## src/rtl/m68k_region_decoder.sv

```systemverilog
// 68000 bus region decoder: programmable base/mask windows drive a registered one-hot
// chip select, with a DTACK watchdog that raises BERR_L on unmapped or timed-out cycles.
module m68k_region_decoder #(
    parameter int ADDR_W      = 32,
    parameter int NUM_REGIONS = 8,
    parameter int TIMEOUT     = 255,
    parameter int CNT_W       = 8,
    parameter logic [NUM_REGIONS*ADDR_W-1:0] RST_BASE = {
        32'h0000_0000, 32'h0000_0000, 32'h0000_0000, 32'h0000_0000,
        32'h0800_0000, 32'h0040_0000, 32'hF000_0000, 32'h0000_0000},
    parameter logic [NUM_REGIONS*ADDR_W-1:0] RST_MASK = {
        32'h0000_0000, 32'h0000_0000, 32'h0000_0000, 32'h0000_0000,
        32'hFC00_0000, 32'hFFFF_0000, 32'hFFFC_0000, 32'hFFFF_8000},
    parameter logic [NUM_REGIONS-1:0] RST_EN = 8'b0000_1111,
    localparam int IDX_W = (NUM_REGIONS > 1) ? $clog2(NUM_REGIONS) : 1
) (
    input  logic                   Clk,
    input  logic                   Reset_L,
    input  logic [ADDR_W-1:0]      Address,
    input  logic                   AS_L,
    input  logic                   DtackIn_L,
    input  logic                   CfgWe,
    input  logic [IDX_W-1:0]       CfgIndex,
    input  logic [ADDR_W-1:0]      CfgBase,
    input  logic [ADDR_W-1:0]      CfgMask,
    input  logic                   CfgEnable,
    output logic [NUM_REGIONS-1:0] Select_H,
    output logic                   BERR_L,
    output logic                   BerrCause,
    output logic [ADDR_W-1:0]      BerrAddr
);

    typedef enum logic [1:0] {
        StIdle   = 2'd0,
        StActive = 2'd1,
        StDone   = 2'd2,
        StFault  = 2'd3
    } busState_t;

    localparam logic [CNT_W-1:0] TIMEOUT_LAST = CNT_W'(TIMEOUT - 1);

    // Isolates the lowest set bit so overlapping windows resolve to the lower index.
    function automatic logic [NUM_REGIONS-1:0] lowestOneHot(input logic [NUM_REGIONS-1:0] v);
        lowestOneHot = v & (~v + {{(NUM_REGIONS-1){1'b0}}, 1'b1});
    endfunction

    logic [ADDR_W-1:0]      baseTab [NUM_REGIONS];
    logic [ADDR_W-1:0]      maskTab [NUM_REGIONS];
    logic [NUM_REGIONS-1:0] enTab;

    busState_t              state, stateNext;
    logic [NUM_REGIONS-1:0] selectReg, selectNext;
    logic                   berrReg, berrNext;
    logic                   causeReg, causeNext;
    logic [ADDR_W-1:0]      berrAddrReg, berrAddrNext;
    logic [ADDR_W-1:0]      latchAddr, latchNext;
    logic [CNT_W-1:0]       cnt, cntNext, cntInc;
    logic [NUM_REGIONS-1:0] hitVec;
    logic [NUM_REGIONS-1:0] winner;

    // Region table: loads reset windows, then takes single-entry config writes.
    always_ff @(posedge Clk or negedge Reset_L) begin
        if (!Reset_L) begin
            for (int i = 0; i < NUM_REGIONS; i++) begin
                baseTab[i] <= RST_BASE[i*ADDR_W +: ADDR_W];
                maskTab[i] <= RST_MASK[i*ADDR_W +: ADDR_W];
                enTab[i]   <= RST_EN[i];
            end
        end else begin
            // Indices with no matching entry never compare equal, so they are dropped.
            for (int i = 0; i < NUM_REGIONS; i++) begin
                if (CfgWe && (CfgIndex == IDX_W'(i))) begin
                    baseTab[i] <= CfgBase;
                    maskTab[i] <= CfgMask;
                    enTab[i]   <= CfgEnable;
                end
            end
        end
    end

    // Window compare for every region against the live address.
    always_comb begin
        hitVec = '0;
        for (int i = 0; i < NUM_REGIONS; i++) begin
            hitVec[i] = enTab[i] & ((Address & maskTab[i]) == (baseTab[i] & maskTab[i]));
        end
    end

    assign winner = lowestOneHot(hitVec);
    assign cntInc = cnt + CNT_W'(1);

    // Bus-cycle supervisor: next state and next registered outputs.
    always_comb begin
        stateNext    = state;
        selectNext   = selectReg;
        berrNext     = berrReg;
        causeNext    = causeReg;
        berrAddrNext = berrAddrReg;
        latchNext    = latchAddr;
        cntNext      = cnt;
        case (state)
            StIdle: begin
                if (!AS_L) begin
                    if (|hitVec) begin
                        selectNext = winner;
                        cntNext    = '0;
                        latchNext  = Address;
                        stateNext  = StActive;
                    end else begin
                        berrNext     = 1'b0;
                        causeNext    = 1'b0;
                        berrAddrNext = Address;
                        stateNext    = StFault;
                    end
                end else begin
                    stateNext = StIdle;
                end
            end
            StActive: begin
                // Strobe release beats a coincident DTACK; DTACK beats the final watchdog tick.
                if (AS_L) begin
                    selectNext = '0;
                    stateNext  = StIdle;
                end else if (!DtackIn_L) begin
                    stateNext = StDone;
                end else begin
                    cntNext = cntInc;
                    if (cntInc == TIMEOUT_LAST) begin
                        selectNext   = '0;
                        berrNext     = 1'b0;
                        causeNext    = 1'b1;
                        berrAddrNext = latchAddr;
                        stateNext    = StFault;
                    end else begin
                        stateNext = StActive;
                    end
                end
            end
            StDone: begin
                if (AS_L) begin
                    selectNext = '0;
                    stateNext  = StIdle;
                end else begin
                    stateNext = StDone;
                end
            end
            StFault: begin
                if (AS_L) begin
                    berrNext  = 1'b1;
                    stateNext = StIdle;
                end else begin
                    stateNext = StFault;
                end
            end
            default: begin
                selectNext = '0;
                berrNext   = 1'b1;
                stateNext  = StIdle;
            end
        endcase
    end

    // State, counter and output registers.
    always_ff @(posedge Clk or negedge Reset_L) begin
        if (!Reset_L) begin
            state       <= StIdle;
            selectReg   <= '0;
            berrReg     <= 1'b1;
            causeReg    <= 1'b0;
            berrAddrReg <= '0;
            latchAddr   <= '0;
            cnt         <= '0;
        end else begin
            state       <= stateNext;
            selectReg   <= selectNext;
            berrReg     <= berrNext;
            causeReg    <= causeNext;
            berrAddrReg <= berrAddrNext;
            latchAddr   <= latchNext;
            cnt         <= cntNext;
        end
    end

    assign Select_H  = selectReg;
    assign BERR_L    = berrReg;
    assign BerrCause = causeReg;
    assign BerrAddr  = berrAddrReg;

endmodule

```

## config.mk

```make
export PLATFORM = ihp-sg13g2
export DESIGN_NAME = m68k_region_decoder
export DESIGN_NICKNAME = d
export VERILOG_FILES = /design/src/rtl/m68k_region_decoder.sv
export SDC_FILE = /design/constraint.sdc
export NUM_CORES = 1
export LEC_CHECK = 0
export BUFFER_PORTS_ARGS = -buffer_cell sg13g2_buf_4
export CAP_MARGIN = 0
export CORE_AREA = 18 18 400 403
export CTS_CLUSTER_DIAMETER = 80
export DETAILED_ROUTE_END_ITERATION = 10
export DIE_AREA = 0 0 418 421
export PLACE_DENSITY = 0.66
export SETUP_SLACK_MARGIN = 0.2
export SLEW_MARGIN = 30
export SYNTH_ARGS = -nofsm -noshare
export SYNTH_HDL_FRONTEND = slang
export SYNTH_SLANG_ARGS = --single-unit
```

## constraint.sdc

```tcl
create_clock -name Clk -period 1.5 [get_ports Clk]
set_input_delay 0.225 -clock Clk [delete_from_list [all_inputs] [get_ports Clk]]
set_output_delay 0.225 -clock Clk [all_outputs]
set_load 0.005 [all_outputs]
```

==> results of run 1 <==
==> stage by stage <==
step	instance area, um^2	util [%]	instances	total power (uW)
global placement	58500	40.2	3056	35300
floorplan	50900	-	2210	31100
finish	63500	43.6	3171	50200
CTS	63300	43.5	3165	50100
global route	63500	43.6	3171	51600
detailed placement	58600	40.2	3058	35600
==> final timing paths <==
check / slack [ps] / cells past startpoint / to / from
worst max-delay path: -760 / 11 / BerrAddr[27] / baseTab[165]
worst min-delay path: 90 / 2 / baseTab[220] / CfgBase[28]
worst max register to register: -760 / 11 / BerrAddr[27] / baseTab[165]
worst min register to register: 290 / 2 / enTab[0] / enTab[0]
max in group asynchronous: 650 / 4 / enTab[4] / Reset_L
min in group asynchronous: 270 / 2 / baseTab[219] / Reset_L
==> timing repair <==
item / in CTS / in global routing
resized for setup: 25 / 11
hold endpoints to repair: 0 / 0
endpoints found under the setup margin: 83 / 83
setup buffers: 6 / 6
pin swaps: 36 / 9
==> final cells by class <==
class / instances / area [um^2] / area share [%]
Multi-Input combinational cell: 1340 / 18500 / 29.2
Clock inverter: 2 / 14.5 / 0.0229
Sequential cell: 604 / 29600 / 46.6
Inverter: 52 / 283 / 0.446
Timing Repair Buffer: 1074 / 10600 / 16.7
Clock buffer: 99 / 4470 / 7.04
==> Yosys cell counts, types with 14 or more instances <==
| master | n | area [um^2] |
|---|---|---|
| sg13g2_nand2_1 | 78 | 566 |
| sg13g2_buf_1 | 165 | 1200 |
| sg13g2_xnor2_1 | 22 | 319 |
| sg13g2_inv_1 | 52 | 283 |
| sg13g2_a221oi_1 | 35 | 508 |
| sg13g2_nor2_1 | 138 | 1000 |
| sg13g2_dfrbpq_1 | 604 | 29600 |
| sg13g2_mux2_1 | 526 | 9540 |
| sg13g2_a22oi_1 | 119 | 1290 |
| sg13g2_buf_8 | 25 | 590 |
| sg13g2_nand4_1 | 30 | 327 |
| sg13g2_nor3_1 | 14 | 127 |
| sg13g2_a21oi_1 | 25 | 227 |
| sg13g2_xor2_1 | 234 | 3400 |
| sg13g2_o21ai_1 | 74 | 671 |
==> cells by family after synthesis <==
kind of cell / after synthesis / synth area share [%]
XOR/XNOR: 256 / 7.31
flip-flops: 604 / 58.2
AO/OA/AOI/OAI: 255 / 5.36
buffers and inverters: 266 / 5.36
AND/OR/NAND/NOR: 303 / 4.92
multiplexers: 526 / 18.8
==> layout by cell type, fill, tap and decap left out, types with 3 or more instances in the layout <==
cell type	netlist	final
sg13g2_a21oi_1	25	21
sg13g2_a21oi_2	0	4
sg13g2_a221oi_1	35	35
sg13g2_a22oi_1	119	119
sg13g2_and4_1	6	5
sg13g2_buf_1	165	712
sg13g2_buf_16	11	104
sg13g2_buf_2	6	110
sg13g2_buf_4	7	184
sg13g2_buf_8	25	63
sg13g2_dfrbpq_1	604	603
sg13g2_inv_1	52	52
sg13g2_mux2_1	526	526
sg13g2_nand2_1	78	76
sg13g2_nand2b_1	8	8
sg13g2_nand3_1	6	6
sg13g2_nand4_1	30	30
sg13g2_nor2_1	138	138
sg13g2_nor2b_1	5	5
sg13g2_nor3_1	14	13
sg13g2_nor4_2	2	3
sg13g2_o21ai_1	74	74
sg13g2_or2_1	5	5
sg13g2_xnor2_1	22	22
sg13g2_xor2_1	234	234
==> power by group through the flow <==
stage	Sequential [uW]	Clock [uW]	Combinational [uW]
detailed placement	27800	0	7870
floorplan	27300	0	3860
global route	27900	15000	8670
finish	27700	14500	8080
global placement	27600	0	7700
CTS	27600	14400	7970
==> state kept, by name (all words and copies together), names as in the netlist <==
| signal | cells |
|---|---|
| BerrCause | 1 |
| enTab | 8 |
| BERR_L | 1 |
| Select_H | 8 |
| cnt | 8 |
| maskTab | 256 |
| state | 2 |
| BerrAddr | 32 |
| baseTab | 256 |
| latchAddr | 32 |
==> routing by layer <==
metal	routed length (um)	track usage, %
Metal2	65800	22.6
Metal3	62600	16.3
Metal4	4200	0.192
Metal5	153	0
==> flow_summary.html, run 1 <==
<table>
<tr><th>Metric</th><th>Value</th></tr>
<tr><th colspan="2">Outcome</th></tr>
<tr><td>Outcome</td><td>finished with violations</td></tr>
<tr><td>Failing checks</td><td>max-fanout violations, negative setup slack</td></tr>
<tr><th colspan="2">Die</th></tr>
<tr><td>Row Count</td><td>101</td></tr>
<tr><td>Die boundary width</td><td>418 um</td></tr>
<tr><td>Initial cell density of the core</td><td>34.9%</td></tr>
<tr><td>Top Ports</td><td>147</td></tr>
<tr><td>Die Outline Area</td><td>0.176 mm^2</td></tr>
<tr><td>Y dimension of the die</td><td>421 um</td></tr>
<tr><td>Tap Count</td><td>0</td></tr>
<tr><td>Core area</td><td>0.146 mm^2</td></tr>
<tr><th colspan="2">Global route</th></tr>
<tr><td>Number of global-route vias before repair</td><td>~22000</td></tr>
<tr><td>Largest net degree at the start of global routing</td><td>17</td></tr>
<tr><td>Overall Global Routing Usage</td><td>about a tenth</td></tr>
<tr><td>Number of antenna violations at the first check in global routing</td><td>0</td></tr>
<tr><td>Residual overflow from global routing</td><td>0</td></tr>
<tr><td>Wire length of the first global-routing pass</td><td>188000 um</td></tr>
<tr><th colspan="2">Power</th></tr>
<tr><td>Switching share of power</td><td>20.2%</td></tr>
<tr><td>Power density relative to cell area</td><td>roughly 790 mW/mm^2</td></tr>
<tr><td>Clock power frac</td><td>approximately 29%</td></tr>
<tr><td>Internal power</td><td>40100 uW</td></tr>
<tr><td>Gate power share</td><td>16.1%</td></tr>
<tr><td>Register share of total power</td><td>55.1%</td></tr>
<tr><td>Leakage</td><td>5.67 uW</td></tr>
<tr><td>Maximum vdd ir drop</td><td>about 15 mV</td></tr>
<tr><td>Net switching power of the design</td><td>10100 uW</td></tr>
<tr><th colspan="2">Flow run</th></tr>
<tr><td>Max-capacitance violation count</td><td>0</td></tr>
<tr><th colspan="2">Synthesis</th></tr>
<tr><td>Yosys Warn Count</td><td>1</td></tr>
<tr><td>Per-instance average area after synthesis</td><td>around 23 um^2</td></tr>
<tr><td>Number of distinct standard cells referenced by the synthesized netlist</td><td>31</td></tr>
<tr><td>Post-Syn Nets</td><td>2315</td></tr>
<tr><td>Synthesized area</td><td>roughly 0.051 mm^2</td></tr>
<tr><td>Syn Inst Count</td><td>2210</td></tr>
<tr><td>Sequential-to-total area share from yosys stat</td><td>58.2%</td></tr>
<tr><td>Synthesis-stage register bit count</td><td>between 600 and 700</td></tr>
<tr><td>Leading register cell type out of synthesis</td><td>sg13g2_dfrbpq_1</td></tr>
<tr><th colspan="2">Place</th></tr>
<tr><td>Post-detailed-placement half-perimeter wirelength</td><td>102000 um</td></tr>
<tr><td>Last weighted congestion value of the routability-driven placer</td><td>0.519</td></tr>
<tr><td>IO Port Bufs</td><td>between 100 and 150</td></tr>
<tr><td>Placement Setup Slack</td><td>-1020 ps</td></tr>
<tr><th colspan="2">Worst setup path</th></tr>
<tr><td>Arrival time of the worst setup path</td><td>2440 ps</td></tr>
<tr><td>Worst endpoint required time</td><td>1680 ps</td></tr>
<tr><td>Buffers plus inverters on the worst setup path</td><td>3</td></tr>
<tr><td>Worst setup SP type</td><td>flop</td></tr>
<tr><td>Maximum fanout encountered on the critical timing path</td><td>7</td></tr>
<tr><td>Slowest stage delay, CP</td><td>320 ps</td></tr>
<tr><td>Crit path capture type</td><td>flop</td></tr>
<tr><td>Worst setup path category</td><td>flop to flop</td></tr>
<tr><td>Slowest library cell on the worst path</td><td>sg13g2_nand4_1</td></tr>
<tr><td>CP delay by family, top</td><td>simple AND/OR/NAND/NOR gates</td></tr>
<tr><td>Ordered cell list for the critical path</td><td>xor2_1 &gt; a22oi_1 &gt; nand4_1 &gt; nor4_2 &gt; buf_2 &gt; a22oi_1 &gt; and4_2 &gt; a21o_2 &gt; buf_8 &gt; buf_8 &gt; a221oi_1</td></tr>
<tr><th colspan="2">Timing</th></tr>
<tr><td>Fin. Hold Viols</td><td>0</td></tr>
<tr><td>Unrepaired setup endpoints after global routing</td><td>true</td></tr>
<tr><td>Hold_ws</td><td>85.2 ps</td></tr>
<tr><td>Number of setup violations in the final report</td><td>83</td></tr>
<tr><td>Worst-case setup margin in the final layout</td><td>-763 ps</td></tr>
<tr><td>Measured slew at the worst slew-check pin</td><td>356 ps</td></tr>
<tr><td>Achievable Freq</td><td>approximately 0.44 GHz</td></tr>
<tr><td>Clock tree skew after final layout</td><td>roughly 13 ps</td></tr>
<tr><td>Final TNS setup</td><td>-57530 ps</td></tr>
<tr><td>Final critical-path share of the clock period</td><td>151%</td></tr>
<tr><td>Max-fanout violation count</td><td>1</td></tr>
<tr><td>Crit path time final</td><td>2260 ps</td></tr>
<tr><td>Worst slew margin</td><td>about 86%</td></tr>
<tr><td>Final Slew Violations</td><td>0</td></tr>
<tr><th colspan="2">CTS</th></tr>
<tr><td>Post-CTS Hold Buffers</td><td>0</td></tr>
<tr><td>Clock insertion delay at the later pin of the skew report</td><td>340 ps</td></tr>
<tr><td>Root Buffer Master</td><td>sg13g2_buf_16</td></tr>
<tr><td>Maximum clock insertion buffer count</td><td>3</td></tr>
<tr><td>TritonCTS clock tree</td><td>built</td></tr>
<tr><td>Clock buffer count from CTS</td><td>94</td></tr>
<tr><td>Clock transition at the registers of the reported paths</td><td>around 20 ps</td></tr>
<tr><td>Number of clock sinks</td><td>604</td></tr>
<tr><td>H-tree levels</td><td>4</td></tr>
<tr><th colspan="2">Detailed routing</th></tr>
<tr><td>TritonRoute pass-1 iters</td><td>4</td></tr>
<tr><td>Detailed-route via count</td><td>21000</td></tr>
<tr><td>Remaining DRCs</td><td>0</td></tr>
<tr><td>DR vias/cell</td><td>approximately 6.6</td></tr>
<tr><td>Number of nets with antenna violations after routing</td><td>0</td></tr>
<tr><td>Wire per inst</td><td>41.9 um</td></tr>
<tr><td>DR iter-0 viols</td><td>about 1200</td></tr>
<tr><td>Routed WL</td><td>133000 um</td></tr>
<tr><th colspan="2">Min path</th></tr>
<tr><td>Hold WC Path Type</td><td>input port to flop</td></tr>
<tr><th colspan="2">Finish</th></tr>
<tr><td>Fill cell instance count of the final layout</td><td>8248</td></tr>
<tr><td>Final-stage net count</td><td>3271</td></tr>
<tr><td>Signed area change from the synthesized netlist to the final layout</td><td>24.9%</td></tr>
<tr><td>Total inserted antenna cells</td><td>0</td></tr>
<tr><td>Share of post-route cells with drive strength above 1</td><td>15.0%</td></tr>
</table>
Note: power is estimated with default switching activity, not from simulation.
==> inputs of run 2 (changes only) <==
--- a/config.mk
+++ b/config.mk
@@ -9,9 +9,10 @@
 export CAP_MARGIN = 0
 export CORE_AREA = 18 18 400 403
 export CTS_CLUSTER_DIAMETER = 80
+export CTS_CLUSTER_SIZE = 8
 export DETAILED_ROUTE_END_ITERATION = 10
 export DIE_AREA = 0 0 418 421
-export PLACE_DENSITY = 0.66
+export PLACE_DENSITY = 0.64
 export SETUP_SLACK_MARGIN = 0.2
 export SLEW_MARGIN = 30
 export SYNTH_ARGS = -nofsm -noshare
==> constraint.sdc (replaced) <==
create_clock -name Clk -period 2.2 [get_ports Clk]
set_input_delay 0.33 -clock Clk [delete_from_list [all_inputs] [get_ports Clk]]
set_output_delay 0.33 -clock Clk [all_outputs]
set_load 0.005 [all_outputs]
==> run 2 against run 1 <==
Non-clock buffer count down 513. Total power down 34%. Sequential share of layout area up 3.5 points. Via count down 10%. Die area unchanged. Setup slack better by 950 ps. First-iteration DRC count down 20%. The flow finishes with violations (max-fanout violations). Fmax up 13%. Cell area down 7.0%. Global-route usage down 0.27 points. Combinational power down 44%. Worst hold slack better by 120 ps.
==> flow_summary.html, run 2 (same netlist as run 1, synthesis figures left out) <==
<table>
<tr><th>Metric</th><th>Value</th></tr>
<tr><th colspan="2">Die</th></tr>
<tr><td>Y dimension of the die</td><td>421 um</td></tr>
<tr><td>Top Ports</td><td>147</td></tr>
<tr><td>Die Outline Area</td><td>0.176 mm^2</td></tr>
<tr><td>Row Count</td><td>101</td></tr>
<tr><td>Die boundary width</td><td>418 um</td></tr>
<tr><td>Core area</td><td>0.146 mm^2</td></tr>
<tr><td>Initial cell density of the core</td><td>34.9%</td></tr>
<tr><td>Tap Count</td><td>0</td></tr>
<tr><th colspan="2">CTS</th></tr>
<tr><td>TritonCTS clock tree</td><td>built</td></tr>
<tr><td>Number of clock sinks</td><td>604</td></tr>
<tr><td>Clock transition at the registers of the reported paths</td><td>20 ps</td></tr>
<tr><td>Maximum clock insertion buffer count</td><td>3</td></tr>
<tr><td>Root Buffer Master</td><td>sg13g2_buf_16</td></tr>
<tr><td>Clock buffer count from CTS</td><td>93</td></tr>
<tr><td>H-tree levels</td><td>4</td></tr>
<tr><td>Post-CTS Hold Buffers</td><td>0</td></tr>
<tr><td>Clock insertion delay at the later pin of the skew report</td><td>340 ps</td></tr>
<tr><th colspan="2">Timing</th></tr>
<tr><td>Final critical-path share of the clock period</td><td>slightly above 90%</td></tr>
<tr><td>Hold_ws</td><td>203 ps</td></tr>
<tr><td>Crit path time final</td><td>2010 ps</td></tr>
<tr><td>Max-fanout violation count</td><td>1</td></tr>
<tr><td>Worst slew margin</td><td>80.0%</td></tr>
<tr><td>Measured slew at the worst slew-check pin</td><td>502 ps</td></tr>
<tr><td>Worst-case setup margin in the final layout</td><td>191 ps</td></tr>
<tr><td>Unrepaired setup endpoints after global routing</td><td>true</td></tr>
<tr><td>Clock tree skew after final layout</td><td>between 8 and 9 ps</td></tr>
<tr><td>Number of setup violations in the final report</td><td>0</td></tr>
<tr><td>Fin. Hold Viols</td><td>0</td></tr>
<tr><td>Final Slew Violations</td><td>0</td></tr>
<tr><td>Achievable Freq</td><td>around 0.5 GHz</td></tr>
<tr><th colspan="2">Finish</th></tr>
<tr><td>Final-stage net count</td><td>around 2800</td></tr>
<tr><td>Fill cell instance count of the final layout</td><td>8442</td></tr>
<tr><td>Most common cell after layout, fill and taps aside</td><td>sg13g2_dfrbpq_1</td></tr>
<tr><td>Most used cells in the layout excluding fill and tap cells</td><td>sg13g2_dfrbpq_1 (600), sg13g2_mux2_1 (526), sg13g2_buf_1 (272)</td></tr>
<tr><td>Final design area excluding fillers</td><td>0.0591 mm^2</td></tr>
<tr><td>Total inserted antenna cells</td><td>0</td></tr>
<tr><td>Combined area of the multi-input logic cells</td><td>~0.019 mm^2</td></tr>
<tr><td>Signed area change from the synthesized netlist to the final layout</td><td>16.2%</td></tr>
<tr><td>Top flop regs</td><td>baseTab x256, maskTab x256</td></tr>
<tr><td>Share of post-route cells with drive strength above 1</td><td>15.1%</td></tr>
<tr><td>Sequential cell area</td><td>0.0296 mm^2</td></tr>
<tr><th colspan="2">Min path</th></tr>
<tr><td>Hold WC Path Type</td><td>input port to flop</td></tr>
<tr><th colspan="2">Global route</th></tr>
<tr><td>Overall Global Routing Usage</td><td>under 10%</td></tr>
<tr><td>Number of global-route vias before repair</td><td>20200</td></tr>
<tr><td>Residual overflow from global routing</td><td>0</td></tr>
<tr><td>Wire length of the first global-routing pass</td><td>180000 um</td></tr>
<tr><td>Largest net degree at the start of global routing</td><td>17</td></tr>
<tr><td>Number of antenna violations at the first check in global routing</td><td>0</td></tr>
<tr><th colspan="2">Detailed routing</th></tr>
<tr><td>TritonRoute pass-1 iters</td><td>5</td></tr>
<tr><td>DR iter-0 viols</td><td>989</td></tr>
<tr><td>Number of nets with antenna violations after routing</td><td>0</td></tr>
<tr><td>DR vias/cell</td><td>about 7</td></tr>
<tr><td>Remaining DRCs</td><td>0</td></tr>
<tr><td>Detailed-route via count</td><td>18900</td></tr>
<tr><td>Wire per inst</td><td>48.7 um</td></tr>
<tr><td>Routed WL</td><td>129000 um</td></tr>
<tr><th colspan="2">Outcome</th></tr>
<tr><td>Outcome</td><td>finished with violations</td></tr>
<tr><td>Failing checks</td><td>max-fanout violations</td></tr>
<tr><th colspan="2">Worst setup path</th></tr>
<tr><td>Arrival time of the worst setup path</td><td>2230 ps</td></tr>
<tr><td>Maximum fanout encountered on the critical timing path</td><td>8</td></tr>
<tr><td>Worst setup path category</td><td>flop to flop</td></tr>
<tr><td>Worst setup SP type</td><td>flop</td></tr>
<tr><td>Worst endpoint required time</td><td>approximately 2400 ps</td></tr>
<tr><td>Crit path capture type</td><td>flop</td></tr>
<tr><th colspan="2">Place</th></tr>
<tr><td>IO Port Bufs</td><td>about 150</td></tr>
<tr><td>Last weighted congestion value of the routability-driven placer</td><td>0.532</td></tr>
<tr><td>Placement Setup Slack</td><td>-295 ps</td></tr>
<tr><td>Dpl cell area</td><td>0.0544 mm^2</td></tr>
<tr><td>Post-detailed-placement half-perimeter wirelength</td><td>approximately 100000 um</td></tr>
<tr><th colspan="2">Power</th></tr>
<tr><td>Maximum vdd ir drop</td><td>8.62 mV</td></tr>
<tr><td>Leakage</td><td>slightly below 6 uW</td></tr>
<tr><td>Total power of the final layout</td><td>33200 uW</td></tr>
<tr><td>Power density relative to cell area</td><td>approximately 560 mW/mm^2</td></tr>
<tr><th colspan="2">Flow run</th></tr>
<tr><td>Max-capacitance violation count</td><td>0</td></tr>
</table>
-- run 2: final cells by class --
type                    count  area share, %
flip-flops and latches    604           50.1
multi-input cells        1340           31.4
repair buffers            561           10.5
clock buffers              97           7.45
inverters                  52          0.479
clock inverters             1         0.0184
-- run 2: final timing paths --
check	start	endpoint	slack (ps)	cells past startpoint
worst min register to register	maskTab[220]	maskTab[220]	280	2
worst max-delay path	baseTab[165]	Select_H[1]	190	13
worst max register to register	baseTab[165]	Select_H[1]	190	13
max in group asynchronous	Reset_L	maskTab[207]	1100	5
worst min-delay path	CfgBase[31]	baseTab[223]	200	2
min in group asynchronous	Reset_L	maskTab[21]	370	2
-- run 2: power by group --
group | switching, uW | total, uW | internal, uW
sequential | 1040 | 18900 | 17900
combinational | 2250 | 4550 | 2310
clock | 3340 | 9750 | 6400
-- run 2: per-layer routing --
layer / vias to the layer above / wire length (um) / track usage [%] / part of all wire (%)
Metal1: 9048 / - / - / -
Metal2: 9431 / 63800 / 21.6 / 49
Metal3: 384 / 62700 / 16.2 / 48
Metal4: 2 / 2770 / 0.0451 / 2.1
Metal5: - / 3 / 0 / 0.0023
-- run 2: through the flow --
stage,cells,TNS [ps],utilization [%]
after floorplan,2210,0,-
after global placement,2549,-8490,37.4
after detailed placement,2550,-9570,37.4
after CTS,2654,0,40.4
after global routing,2655,0,40.5
final,2655,0,40.5
-- run 2: repair_timing --
| action | in CTS | in global routing |
|---|---|---|
| setup endpoints to repair | 32 | 82 |
| cloned | 0 | 0 |
| setup buffers | 6 | 1 |
| gates resized for setup | 5 | 19 |
| pin swaps | 9 | 33 |
| endpoints found under the hold margin | 0 | 0 |
-- run 2: critical path, stage by stage, from the launching register on --
cell and delay (ps):
sg13g2_dfrbpq_1 180, sg13g2_xor2_1 220, sg13g2_a22oi_1 200, sg13g2_nand4_1 100, sg13g2_buf_4 110, sg13g2_nor4_2 30
sg13g2_buf_2 90, sg13g2_a22oi_1 110, sg13g2_buf_1 100, sg13g2_nand4_1 130, sg13g2_buf_4 130, sg13g2_a221oi_1 150
sg13g2_buf_4 170, sg13g2_mux2_1 170
==> inputs of run 3 (changes only) <==
--- a/config.mk
+++ b/config.mk
@@ -13,7 +13,7 @@
 export DETAILED_ROUTE_END_ITERATION = 10
 export DIE_AREA = 0 0 418 421
 export PLACE_DENSITY = 0.64
-export SETUP_SLACK_MARGIN = 0.2
+export SETUP_SLACK_MARGIN = 0.5
 export SLEW_MARGIN = 30
 export SYNTH_ARGS = -nofsm -noshare
 export SYNTH_HDL_FRONTEND = slang
==> run 3 against run 2 <==
The run still ends with max-fanout violations unresolved. Sequential power hardly changed. Non-clock buffer count is 24 higher. Sequential share of layout area is 0.12 points lower. First-iteration DRC count is 7.8% higher. Worst hold slack worse by 8.0 ps. Count of clock-buffer cells in the layout is 3 higher. Wire length is 1.2% lower. Total power is 0.39% higher. Critical endpoint is now BerrAddr[9]. Highest routed layer unchanged.
==> flow_summary.html, run 3 (same netlist as run 1, synthesis figures left out) <==
<table>
<tr><th>Metric</th><th>Value</th></tr>
<tr><th colspan="2">Global route</th></tr>
<tr><td>Residual overflow from global routing</td><td>0</td></tr>
<tr><td>Largest net degree at the start of global routing</td><td>17</td></tr>
<tr><td>Overall Global Routing Usage</td><td>9.24%</td></tr>
<tr><td>Number of global-route vias before repair</td><td>just over 20000</td></tr>
<tr><td>Wire length of the first global-routing pass</td><td>179000 um</td></tr>
<tr><td>Number of antenna violations at the first check in global routing</td><td>0</td></tr>
<tr><th colspan="2">CTS</th></tr>
<tr><td>TritonCTS clock tree</td><td>built</td></tr>
<tr><td>H-tree levels</td><td>4</td></tr>
<tr><td>Clock transition at the registers of the reported paths</td><td>20 ps</td></tr>
<tr><td>Clock insertion delay at the later pin of the skew report</td><td>340 ps</td></tr>
<tr><td>Number of clock sinks</td><td>604</td></tr>
<tr><td>Post-CTS Hold Buffers</td><td>0</td></tr>
<tr><td>Clock buffer count from CTS</td><td>94</td></tr>
<tr><td>Root Buffer Master</td><td>sg13g2_buf_16</td></tr>
<tr><td>Maximum clock insertion buffer count</td><td>3</td></tr>
<tr><th colspan="2">Timing</th></tr>
<tr><td>Unrepaired setup endpoints after global routing</td><td>true</td></tr>
<tr><td>Max-fanout violation count</td><td>1</td></tr>
<tr><td>Final critical-path share of the clock period</td><td>95.3%</td></tr>
<tr><td>Final Slew Violations</td><td>0</td></tr>
<tr><td>Crit path time final</td><td>2100 ps</td></tr>
<tr><td>Hold_ws</td><td>195 ps</td></tr>
<tr><td>Number of setup violations in the final report</td><td>0</td></tr>
<tr><td>Fin. Hold Viols</td><td>0</td></tr>
<tr><td>Measured slew at the worst slew-check pin</td><td>543 ps</td></tr>
<tr><td>Worst slew margin</td><td>78.4%</td></tr>
<tr><td>Clock tree skew after final layout</td><td>14.4 ps</td></tr>
<tr><td>Achievable Freq</td><td>about 0.48 GHz</td></tr>
<tr><td>Final TNS setup</td><td>0 ps</td></tr>
<tr><th colspan="2">Finish</th></tr>
<tr><td>Signed area change from the synthesized netlist to the final layout</td><td>16.5%</td></tr>
<tr><td>Share of post-route cells with drive strength above 1</td><td>14.8%</td></tr>
<tr><td>Most common cell after layout, fill and taps aside</td><td>sg13g2_dfrbpq_1</td></tr>
<tr><td>Final core utilization</td><td>about two fifths</td></tr>
<tr><td>Final-stage net count</td><td>approximately 2800</td></tr>
<tr><td>Most used cells in the layout excluding fill and tap cells</td><td>sg13g2_dfrbpq_1 (601), sg13g2_mux2_1 (526), sg13g2_buf_1 (300)</td></tr>
<tr><td>Total inserted antenna cells</td><td>0</td></tr>
<tr><td>Top flop regs</td><td>baseTab x256, maskTab x256</td></tr>
<tr><td>Fill cell instance count of the final layout</td><td>around 8400</td></tr>
<tr><td>Final design area excluding fillers</td><td>0.0592 mm^2</td></tr>
<tr><th colspan="2">Detailed routing</th></tr>
<tr><td>Number of nets with antenna violations after routing</td><td>0</td></tr>
<tr><td>DR vias/cell</td><td>7.03</td></tr>
<tr><td>Detailed-route via count</td><td>18800</td></tr>
<tr><td>DR iter-0 viols</td><td>1066</td></tr>
<tr><td>Routed WL</td><td>128000 um</td></tr>
<tr><td>Remaining DRCs</td><td>0</td></tr>
<tr><td>TritonRoute pass-1 iters</td><td>5</td></tr>
<tr><td>Wire per inst</td><td>47.6 um</td></tr>
<tr><th colspan="2">Die</th></tr>
<tr><td>Die boundary width</td><td>418 um</td></tr>
<tr><td>Y dimension of the die</td><td>421 um</td></tr>
<tr><td>Initial cell density of the core</td><td>between 30% and 40%</td></tr>
<tr><td>Tap Count</td><td>0</td></tr>
<tr><td>Die Outline Area</td><td>about 0.18 mm^2</td></tr>
<tr><td>Core area</td><td>approximately 0.15 mm^2</td></tr>
<tr><td>Top Ports</td><td>roughly 150</td></tr>
<tr><td>Row Count</td><td>101</td></tr>
<tr><th colspan="2">Power</th></tr>
<tr><td>Power density relative to cell area</td><td>~560 mW/mm^2</td></tr>
<tr><td>Maximum vdd ir drop</td><td>around 9 mV</td></tr>
<tr><td>Leakage</td><td>roughly 5.9 uW</td></tr>
<tr><th colspan="2">Place</th></tr>
<tr><td>Post-detailed-placement half-perimeter wirelength</td><td>99200 um</td></tr>
<tr><td>Dpl cell area</td><td>0.0543 mm^2</td></tr>
<tr><td>Last weighted congestion value of the routability-driven placer</td><td>0.534</td></tr>
<tr><td>IO Port Bufs</td><td>146</td></tr>
<tr><th colspan="2">Min path</th></tr>
<tr><td>Hold WC Path Type</td><td>input port to flop</td></tr>
<tr><td>Hold Crit Start</td><td>CfgBase[31]</td></tr>
<tr><th colspan="2">Worst setup path</th></tr>
<tr><td>Worst setup path category</td><td>flop to flop</td></tr>
<tr><td>Startpoint of the worst-slack reg-to-reg timing path</td><td>baseTab[167]</td></tr>
<tr><td>Maximum fanout encountered on the critical timing path</td><td>7</td></tr>
<tr><td>Arrival time of the worst setup path</td><td>around 2300 ps</td></tr>
<tr><td>Worst setup SP type</td><td>flop</td></tr>
<tr><td>Crit path capture type</td><td>flop</td></tr>
<tr><td>Launch point of the worst path</td><td>baseTab[167]</td></tr>
<tr><td>Worst endpoint required time</td><td>2390 ps</td></tr>
<tr><th colspan="2">Outcome</th></tr>
<tr><td>Failing checks</td><td>max-fanout violations</td></tr>
<tr><td>Outcome</td><td>finished with violations</td></tr>
<tr><th colspan="2">Flow run</th></tr>
<tr><td>Max-capacitance violation count</td><td>0</td></tr>
</table>
-- run 3: worst paths after layout --
check	slack, ps	end	depth (start not counted)
max in group asynchronous	1160	maskTab[84]	5
max reg2reg	100	BerrAddr[9]	11
max	100	BerrAddr[9]	11
min	190	baseTab[223]	2
min in group asynchronous	360	latchAddr[23]	2
min reg2reg	280	maskTab[176]	2
-- run 3: area by class of cell --
class | count | area [um^2] | area share (%)
sequential | 604 | 29600 | 50.0
multi-input combinational | 1340 | 18500 | 31.3
timing repair buffer | 585 | 6290 | 10.6
clock buffer | 100 | 4490 | 7.59
inverter | 52 | 283 | 0.478
clock inverter | 1 | 5.44 | 0.00920
-- run 3: layer usage --
metal | part of all wire, % | global-route usage, % | routed length [um] | vias to the layer above
Metal1 | - | - | - | 9094
Metal2 | 49 | 21.1 | 62100 | 9308
Metal3 | 49 | 16.1 | 61900 | 430
Metal4 | 2.8 | 0.214 | 3550 | 10
Metal5 | 0.045 | 0 | 58 | -
-- run 3: worst max-delay path, stage by stage, from the launching register on --
cell and delay, ps:
sg13g2_dfrbpq_1 180, sg13g2_xor2_1 130, sg13g2_a22oi_1 180, sg13g2_buf_4 170, sg13g2_nand4_1 160, sg13g2_buf_2 130
sg13g2_nor3_2 180, sg13g2_a22oi_1 130, sg13g2_and4_2 160, sg13g2_a21o_2 240, sg13g2_buf_8 120, sg13g2_a221oi_1 160
-- run 3: report_power, final --
part	switching [uW]	internal [uW]
registers	1030	17900
logic	2200	2340
clock network	3360	6530
total	6600	26700
-- run 3: through the flow --
step                instances  setup slack, ps  total power (uW)
detailed placement       2567             -295             23500
CTS                      2679              175             33300
global route             2682             31.3             34200
global placement         2567             -261             23300
finish                   2682              102             33400
floorplan                2210              443             21200
-- run 3: timing repair --
action	4_1_cts	5_1_grt
pin swaps	34	12
endpoints found under the setup margin	83	83
gates resized for setup	25	7
setup buffers	11	3
